### config.mk
export PLATFORM = asap7
export DESIGN_NAME = hazard_ctrl
export DESIGN_NICKNAME = d
export VERILOG_FILES = /design/src/rtl/hazard_pkg.sv /design/src/rtl/hazard_scoreboard.sv /design/src/rtl/hazard_ctrl.sv
export SDC_FILE = /design/constraint.sdc
export NUM_CORES = 1
export LEC_CHECK = 0
export BUFFER_PORTS_ARGS = -buffer_cell BUFx4_ASAP7_75t_R
export CORE_ASPECT_RATIO = 1.5
export CORE_MARGIN = 1.5
export CORE_UTILIZATION = 30
export CORNER = TC
export CTS_CLUSTER_DIAMETER = 5
export CTS_CLUSTER_SIZE = 28
export DETAILED_ROUTE_END_ITERATION = 8
export GPL_ROUTABILITY_DRIVEN = 0
export GPL_TIMING_DRIVEN = 0
export SYNTH_ARGS = -nofsm -noshare
export SYNTH_HDL_FRONTEND = slang
export SYNTH_SLANG_ARGS = --single-unit
### constraint.sdc
# times in ps, capacitances in fF
create_clock -name clk -period 430 [get_ports clk]
set_clock_uncertainty 15 [all_clocks]
set_input_delay 21.5 -clock clk [delete_from_list [all_inputs] [get_ports clk]]
set_output_delay 21.5 -clock clk [all_outputs]
set_load 3 [all_outputs]
### src/rtl/hazard_pkg.sv
// rtl/hazard_pkg.sv - shared types and constants for the hazard controller
package hazard_pkg;

    localparam int NUM_REGS = 32;
    localparam int REG_AW   = 5;

    typedef enum logic [1:0] {
        ST_RUN     = 2'd0,
        ST_MEMWAIT = 2'd1,
        ST_FLUSH   = 2'd2
    } state_t;

endpackage

### src/rtl/hazard_scoreboard.sv
// rtl/hazard_scoreboard.sv - pending-write scoreboard with one set, one clear and two lookup ports
module hazard_scoreboard
    import hazard_pkg::*;
(
    input  logic                clk,
    input  logic                rst,
    input  logic                set_en,
    input  logic [REG_AW-1:0]   set_addr,
    input  logic                clr_en,
    input  logic [REG_AW-1:0]   clr_addr,
    input  logic [REG_AW-1:0]   rd_addr_a,
    input  logic [REG_AW-1:0]   rd_addr_b,
    output logic                rd_a,
    output logic                rd_b,
    output logic [NUM_REGS-1:0] pend_map
);

    logic [NUM_REGS-1:0] pend_q;
    logic [NUM_REGS-1:0] pend_next;

    // Clear is applied before set so a same-cycle set of the same register wins.
    always_comb begin
        pend_next = pend_q;
        if (clr_en) begin
            pend_next[clr_addr] = 1'b0;
        end
        if (set_en) begin
            pend_next[set_addr] = 1'b1;
        end
        pend_next[0] = 1'b0;
    end

    always_ff @(posedge clk or posedge rst) begin
        if (rst) begin
            pend_q <= '0;
        end else begin
            pend_q <= pend_next;
        end
    end

    assign rd_a     = (rd_addr_a != '0) && pend_q[rd_addr_a];
    assign rd_b     = (rd_addr_b != '0) && pend_q[rd_addr_b];
    assign pend_map = pend_q;

endmodule

### src/rtl/hazard_ctrl.sv
// rtl/hazard_ctrl.sv - pipeline stall/flush controller with register scoreboard and memory timeout
module hazard_ctrl
    import hazard_pkg::*;
#(
    parameter int FLUSH_CYCLES = 1,
    parameter int MEM_TIMEOUT  = 15
) (
    input  logic                clk,
    input  logic                rst,
    input  logic                ID_inst_en,
    input  logic [REG_AW-1:0]   ID_Rs,
    input  logic [REG_AW-1:0]   ID_Rt,
    input  logic [REG_AW-1:0]   ID_Rdst,
    input  logic                ID_RegW,
    input  logic                MEM_busy,
    input  logic                EX_branch_taken,
    input  logic                WB_inst_en,
    input  logic                WB_RegW,
    input  logic [REG_AW-1:0]   WB_Rdst,
    output logic                Stall,
    output logic                flush_IF_ID,
    output logic                flush_ID_EX,
    output logic                issue,
    output logic [NUM_REGS-1:0] pend_map,
    output logic                mem_timeout
);

    localparam logic [2:0] FC_LOAD = 3'(FLUSH_CYCLES);
    localparam logic [7:0] TMO_LIM = 8'(MEM_TIMEOUT);

    state_t     state, state_next;
    logic [2:0] flush_cnt, flush_cnt_next;
    logic       br_pend, br_pend_next;
    logic [7:0] busy_cnt, busy_cnt_next;
    logic       rd_a, rd_b, hazard;
    logic       set_en, clr_en;

    hazard_scoreboard u_scoreboard (
        .clk       (clk),
        .rst       (rst),
        .set_en    (set_en),
        .set_addr  (ID_Rdst),
        .clr_en    (clr_en),
        .clr_addr  (WB_Rdst),
        .rd_addr_a (ID_Rs),
        .rd_addr_b (ID_Rt),
        .rd_a      (rd_a),
        .rd_b      (rd_b),
        .pend_map  (pend_map)
    );

    assign hazard = ID_inst_en && (rd_a || rd_b);

    // Combinational outputs are gated by rst so nothing follows the inputs during reset.
    assign Stall       = !rst && (hazard || MEM_busy || (state == ST_MEMWAIT));
    assign flush_IF_ID = !rst && (state == ST_FLUSH);
    assign flush_ID_EX = !rst && (state == ST_FLUSH);
    assign issue       = !rst && ID_inst_en && !Stall && (state == ST_RUN);

    assign set_en = issue && ID_RegW && (ID_Rdst != '0);
    assign clr_en = WB_inst_en && WB_RegW && (WB_Rdst != '0);

    always_comb begin
        state_next     = state;
        flush_cnt_next = flush_cnt;
        br_pend_next   = br_pend;
        case (state)
            ST_RUN: begin
                if (MEM_busy) begin
                    state_next   = ST_MEMWAIT;
                    br_pend_next = EX_branch_taken;
                end else if (EX_branch_taken) begin
                    state_next     = ST_FLUSH;
                    flush_cnt_next = FC_LOAD;
                end
            end
            ST_MEMWAIT: begin
                if (!MEM_busy) begin
                    if (br_pend || EX_branch_taken) begin
                        state_next     = ST_FLUSH;
                        flush_cnt_next = FC_LOAD;
                        br_pend_next   = 1'b0;
                    end else begin
                        state_next = ST_RUN;
                    end
                end else if (EX_branch_taken) begin
                    br_pend_next = 1'b1;
                end
            end
            ST_FLUSH: begin
                if (EX_branch_taken) begin
                    flush_cnt_next = FC_LOAD;
                end else if (!MEM_busy) begin
                    if (flush_cnt <= 3'd1) begin
                        state_next     = ST_RUN;
                        flush_cnt_next = 3'd0;
                    end else begin
                        flush_cnt_next = flush_cnt - 3'd1;
                    end
                end
            end
            default: begin
                state_next     = ST_RUN;
                flush_cnt_next = 3'd0;
                br_pend_next   = 1'b0;
            end
        endcase
    end

    always_comb begin
        busy_cnt_next = 8'd0;
        if (MEM_busy) begin
            busy_cnt_next = (busy_cnt == 8'hFF) ? busy_cnt : busy_cnt + 8'd1;
        end
    end

    always_ff @(posedge clk or posedge rst) begin
        if (rst) begin
            state       <= ST_RUN;
            flush_cnt   <= 3'd0;
            br_pend     <= 1'b0;
            busy_cnt    <= 8'd0;
            mem_timeout <= 1'b0;
        end else begin
            state     <= state_next;
            flush_cnt <= flush_cnt_next;
            br_pend   <= br_pend_next;
            busy_cnt  <= busy_cnt_next;
            if (MEM_busy && (busy_cnt_next >= TMO_LIM)) begin
                mem_timeout <= 1'b1;
            end
        end
    end

endmodule

==> results of run 1 <==
[critical path: cells and delay by family (launching register included)]
| family | cells | cell delay [ps] |
|---|---|---|
| AOI/OAI and AO/OA | 3 | 104 |
| buffers and inverters | 2 | 51 |
| DFF | 1 | 73 |
| and+or+nand+nor | 4 | 96 |
[layer usage]
layer | part of all wire | wire [µm]
M7 | 0 | 0
M4 | 0.086 | 108
M3 | 0.56 | 705
M6 | 0 | 0
M2 | 0.31 | 391
M5 | 0.039 | 49
[layout by cell type (no fill, tap or decap), types with 2 or more instances in the layout]
master	n
AND4x1	2
AO32x1	5
OR4x1	8
OA211x2	30
BUFx2	14
NAND2x1	37
BUFx6f	5
AND3x1	39
BUFx10	2
NOR2x1	11
AO21x1	24
AOI21x1	31
TIEHIx1	46
DFFASRHQNx1	46
INVx1	59
OA21x2	9
OAI21x1	4
AO31x2	12
OR3x1	6
BUFx3	19
AND2x2	14
AO32x2	2
AO21x2	6
XOR2x2	2
BUFx4	64
[report_power, final]
part | switching [mW] | internal (mW) | total (mW) | leakage [nW]
registers | 0.0210 | 0.126 | 0.147 | 8.09
logic | 0.0865 | 0.0919 | 0.178 | 36.9
clock network | 0.0400 | 0.0406 | 0.0806 | 1.21
[kinds of logic after synthesis]
group | share of synthesized area
buffers and inverters | 0.09321
xor gates and xnor gates | 0.009827
other | 0.001787
AOI/OAI and AO/OA | 0.3124
and+or+nand+nor | 0.2266
DFF | 0.3562
[layout make-up]
cell class	count	area (µm²)	area share
Sequential cell	46	17.44	0.2751
Tie cell	47	2.056	0.03244
Clock buffer	7	0.9185	0.01449
Tap cell	114	3.324	0.05245
Multi-Input combinational cell	251	26.87	0.4240
Inverter	60	2.639	0.04164
Timing Repair Buffer	82	8.194	0.1293
Buffer	18	1.939	0.03060
[worst max-delay path by stage]
stage,startpoint,end,slack (ps)
4_1_cts,u_scoreboard.pend_map[17],issue,0.7
2_1_floorplan,rst,u_scoreboard.pend_map[7],38
3_3_place_gp,rst,u_scoreboard.pend_map[7],-47
6_report,u_scoreboard.pend_map[19],issue,9
3_5_place_dp,u_scoreboard.pend_map[19],issue,63
5_1_grt,u_scoreboard.pend_map[19],issue,0.5
[flip-flops by register name, summed over array words and instances (netlist names)]
name / flops
state: 2
mem_timeout: 1
busy_cnt: 8
u_scoreboard.pend_map: 31
br_pend: 1
flush_cnt: 3
[repair_timing]
action | CTS | global route
setup endpoints to repair | 1 | 1
gates cloned | 0 | 0
pin swaps | 0 | 2
hold buffers | 5 | 0
endpoints found under the hold margin | 22 | 0
setup buffers | 6 | 11
[per-stage QoR]
| stage | std cells | TNS (ps) | worst slack [ps] |
|---|---|---|---|
| after global placement | 595 | -1011 | -46.66 |
| after global routing | 625 | 0 | 0.5452 |
| final | 625 | 0 | 8.752 |
| after detailed placement | 596 | 0 | 62.55 |
| after floorplan | 422 | 0 | 38.04 |
| after CTS | 614 | 0 | 0.7405 |
==> flow_summary.json, run 1 <==
{
  "nFillCells": 857,
  "fmax_ghz": 2.374,
  "vias_per_cell": 6.389,
  "r2r_setup_slack_ps": 77,
  "ant_nets": 0,
  "cp-end-kind": "primary output",
  "synth_top_area_frac": 0.3562,
  "hold_path_end": "state[0]",
  "io_buffers": 59,
  "finalPower_mw": 0.4055,
  "placed_area_um2": 60.61,
  "cp.required_ps": 394,
  "netlist_area_um2": 48.96,
  "tightest_slew_ps": 106.5,
  "drc_errors": 0,
  "drt_pass1_iterations": 4,
  "grt_max_degree": 32,
  "cts-root-buf": "BUFx4",
  "die_w_um": 13.43,
  "cts_buffers": 5,
  "clk_pin_slew_worst_paths_ps": 27,
  "rsz0062_at_grt": "no",
  "grtUsagem3": 0.1418,
  "worst_hold_slack_ps": 2.373,
  "final_max_slew_viol_count": 0,
  "r2r_end": "busy_cnt[3]",
  "synth_area_leader_cell": "DFFASRHQNx1",
  "ys_seq_area_frac": 0.3562,
  "die_y_um": 18.65,
  "min-delay-start": "MEM_busy",
  "r2r_start": "busy_cnt[2]",
  "period_needed_ps": 421.2,
  "ys.flop_type": "DFFASRHQNx1",
  "core_um2": 159.6,
  "drtIter0Drc": 76,
  "syn_inst": 377,
  "grt_pass1_vias": 3798,
  "worst_path_max_delay_cell": "DFFASRHQNx1",
  "finish.instance_area_um2": 63.38,
  "slew_headroom": 0.6673,
  "status": "finished, final reports clean",
  "worstPathArrival_ps": 385,
  "vdd_drop_max_uv": 1970,
  "synth_warnings": 1,
  "start_kind": "flip-flop",
  "clock-sinks": 46,
  "overflow": 0,
  "synth_most_common_cell": "INVx1",
  "synth_commonest_cells": "INVx1, DFFASRHQNx1, AND3x1, NAND2x1, AOI21x1",
  "crit_type": "flip-flop to primary output",
  "setup_viol": 0,
  "clk_path_buf_depth": 2,
  "path_cells": "NAND2x1 -> OA211x2 -> OA21x2 -> OR4x1 -> AO32x1 -> NOR2x2 -> BUFx6f -> AND3x4 -> BUFx4",
  "synthTopCellsByArea": "DFFASRHQNx1, AOI21x1, OA211x2, AND3x1, NAND2x1",
  "syn_to_final_growth_pct": 29.45,
  "hold_viol": 0,
  "utilization": 0.3972,
  "cts_tree": "done",
  "clock_latency_ps": 58,
  "dr_total_vias": 3993,
  "pin_count": 65,
  "wl_um": 1254,
  "synth_cell_type_count": 35,
  "n_antenna_cell": 0,
  "crit_fanout": 10,
  "final_layout_size_suffix_gt1_frac": 0.3679,
  "initial_core_util": 0.3068,
  "dieArea_um2": 250.4,
  "postSynthAreaPerCell_um2": 0.1299,
  "grt_busiest_layer": "M3",
  "nNetsFinal": 539,
  "hpwl_um": 1060,
  "grt.total_usage": 0.05945,
  "r2r_cells": 7,
  "grt_pass1_wl_um": 1897,
  "ys_async_sr_fraction": 1.000,
  "htreeDepth": 2,
  "leakage_nw": 46.25,
  "hold_class": "primary input to flip-flop",
  "rows": 57,
  "cts_resized": 0,
  "p_per_area_mw_per_mm2": 6398,
  "whs_path_depth": 4,
  "max_cap_violations": 0,
  "use_m4": 0.02075,
  "wire_per_inst_um": 2.006,
  "period_share": 0.9796,
  "synth-seq-cells": 46,
  "critPathMaxStageDelay_ps": 73,
  "grtUsagem2": 0.1032
}
(Power assumes the default switching activity.)
==> inputs of run 2 (changes only) <==
- CORE_UTILIZATION: 30 -> 50
- PLACE_DENSITY: not set -> 0.74
==> run 2 against run 1 <==
  * Sequential power about the same
  * Register-to-register slack is essentially flat
  * Global-route usage is 2.5 points higher
  * Sequential share of layout area is 0.32 points higher
  * Final cell count down 4.0%
  * Worst setup slack got worse by 0.28 ps
  * Total power down 0.49%
  * Clock power up 0.5%
  * Highest routed layer unchanged
  * Count of clock-buffer cells in the layout stayed put
  * First-iteration DRC count down 26%
  * Critical path depth is the same
==> flow_summary.json, run 2 (same netlist as run 1, synthesis figures left out) <==
{
  "layout_commonest_cell": "BUFx4",
  "cts-root-buf": "BUFx4",
  "n_antenna_cell": 0,
  "vias_per_cell": 6.652,
  "clock_latency_ps": 58,
  "drtIter0Drc": 56,
  "path_cells": "NAND2x1 -> OA211x2 -> OA21x2 -> OA33x2 -> AO221x1 -> NOR2x2 -> BUFx6f -> AND3x4 -> BUFx4",
  "hpwl_um": 961.9,
  "final_cell_mix": "BUFx4, INVx1, DFFASRHQNx1, TIEHIx1, AND3x1",
  "setup_viol": 0,
  "worst_hold_slack_ps": 2.706,
  "largest_register_ffs": 31,
  "clock-sinks": 46,
  "rows": 44,
  "htreeDepth": 2,
  "status": "finished, final reports clean",
  "io_buffers": 59,
  "leakage_nw": 46.22,
  "placed_area_um2": 59.85,
  "grt_pass1_vias": 3761,
  "start_kind": "flip-flop",
  "max_cap_violations": 0,
  "final_max_slew_viol_count": 0,
  "grt_max_degree": 31,
  "dr_total_vias": 3991,
  "drc_errors": 0,
  "ant_nets": 0,
  "grt_pass1_wl_um": 1821,
  "rsz0062_at_grt": "no",
  "slew_headroom": 0.6815,
  "hold_class": "primary input to flip-flop",
  "final_layout_size_suffix_gt1_frac": 0.3691,
  "nFillCells": 548,
  "worst_path_max_delay_cell": "DFFASRHQNx1",
  "die_y_um": 15.12,
  "die_w_um": 11.08,
  "nNetsFinal": 539,
  "cts_tree": "done",
  "crit_type": "flip-flop to primary output",
  "period_needed_ps": 421.5,
  "period_share": 0.9803,
  "multi_input_comb_area_um2": 26.87,
  "worstPathArrival_ps": 385,
  "wl_um": 1175,
  "tightest_slew_ps": 101.9,
  "core_um2": 95.59,
  "overflow": 0,
  "crit_fanout": 10,
  "seqCellArea_um2": 17.44,
  "initial_core_util": 0.5122,
  "cp.required_ps": 394,
  "dieArea_um2": 167.5,
  "hold_viol": 0,
  "cts_resized": 0,
  "grt.total_usage": 0.08428,
  "cts_buffers": 5,
  "clk_path_buf_depth": 2,
  "cp-end-kind": "primary output",
  "critPathMaxStageDelay_ps": 77,
  "clk_pin_slew_worst_paths_ps": 26,
  "wire_per_inst_um": 1.958,
  "syn_to_final_growth_pct": 27.96,
  "pin_count": 65,
  "p_per_area_mw_per_mm2": 6440,
  "finish.instance_area_um2": 62.65,
  "drt_pass1_iterations": 4,
  "vdd_drop_max_uv": 2052,
  "fmax_ghz": 2.372
}
[run 2: cell types whose count changed in the layout (fill, tap and decap cells not counted), sizes merged]
| cell | change |
|---|---|
| INV | +1 |
[run 2: repair_timing]
action / in CTS / in global routing
setup buffers: 5 / 10
hold endpoints to repair: 23 / 2
hold buffers: 6 / 1
endpoints found under the setup margin: 1 / 1
[run 2: path summary, 6_finish.rpt]
path                                                 from                   endpoint  slack [ps]  cells past startpoint
worst max-delay path            u_scoreboard.pend_map[15]                      issue           8                      9
worst min-delay path                           ID_Rdst[4]  u_scoreboard.pend_map[30]           3                      3
min in group asynchronous                             rst                busy_cnt[6]           6                      4
worst max register to register  u_scoreboard.pend_map[15]  u_scoreboard.pend_map[26]          76                      9
worst min register to register               flush_cnt[2]               flush_cnt[2]          47                      1
max in group asynchronous                             rst  u_scoreboard.pend_map[16]         320                      5
[run 2: metrics by stage]
| stage | power [mW] | setup TNS, ps | worst slack, ps | cells | utilization |
|---|---|---|---|---|---|
| 2_1_floorplan | 0.2626 | 0 | 38.04 | 422 | - |
| 3_3_place_gp | 0.3109 | -763.8 | -38.06 | 569 | 0.6226 |
| 3_5_place_dp | 0.3138 | 0 | 66.42 | 570 | 0.6261 |
| 4_1_cts | 0.3976 | 0 | 1.728 | 589 | 0.6455 |
| 5_1_grt | 0.4172 | 0 | 0.8384 | 600 | 0.6554 |
| 6_report | 0.4035 | 0 | 8.471 | 600 | 0.6554 |
[run 2: cell type report]
type                       instances  share of cell area
multi-input combinational        251              0.4289
sequential                        46              0.2783
timing repair buffer              82              0.1303
inverter                          60             0.04212
tap                               88             0.04096
tie                               47             0.03281
buffer                            18             0.03095
clock buffer                       7             0.01420
clock inverter                     1            0.001396
[run 2: routing by layer]
metal | vias to the layer above | track usage | wire, µm
M7 | - | 0 | 0
M1 | 1529 | - | -
M3 | 278 | 0.1987 | 661
M5 | 0 | 0.02485 | 38
M2 | 2142 | 0.1510 | 360
M4 | 42 | 0.02872 | 114
M6 | 0 | 0 | 0
[run 2: where the power goes]
| part | internal [mW] | total [mW] | switching (mW) |
|---|---|---|---|
| Clock | 0.0397 | 0.0810 | 0.0413 |
| Combinational | 0.0907 | 0.175 | 0.0843 |
| Sequential | 0.126 | 0.147 | 0.0219 |
[run 2: critical path: cells and delay by family (launching register included)]
family                 cells  cell delay (ps)
buffers and inverters      2               50
AO/OA/AOI/OAI              4              139
flip-flops                 1               77
AND/OR/NAND/NOR            3               59
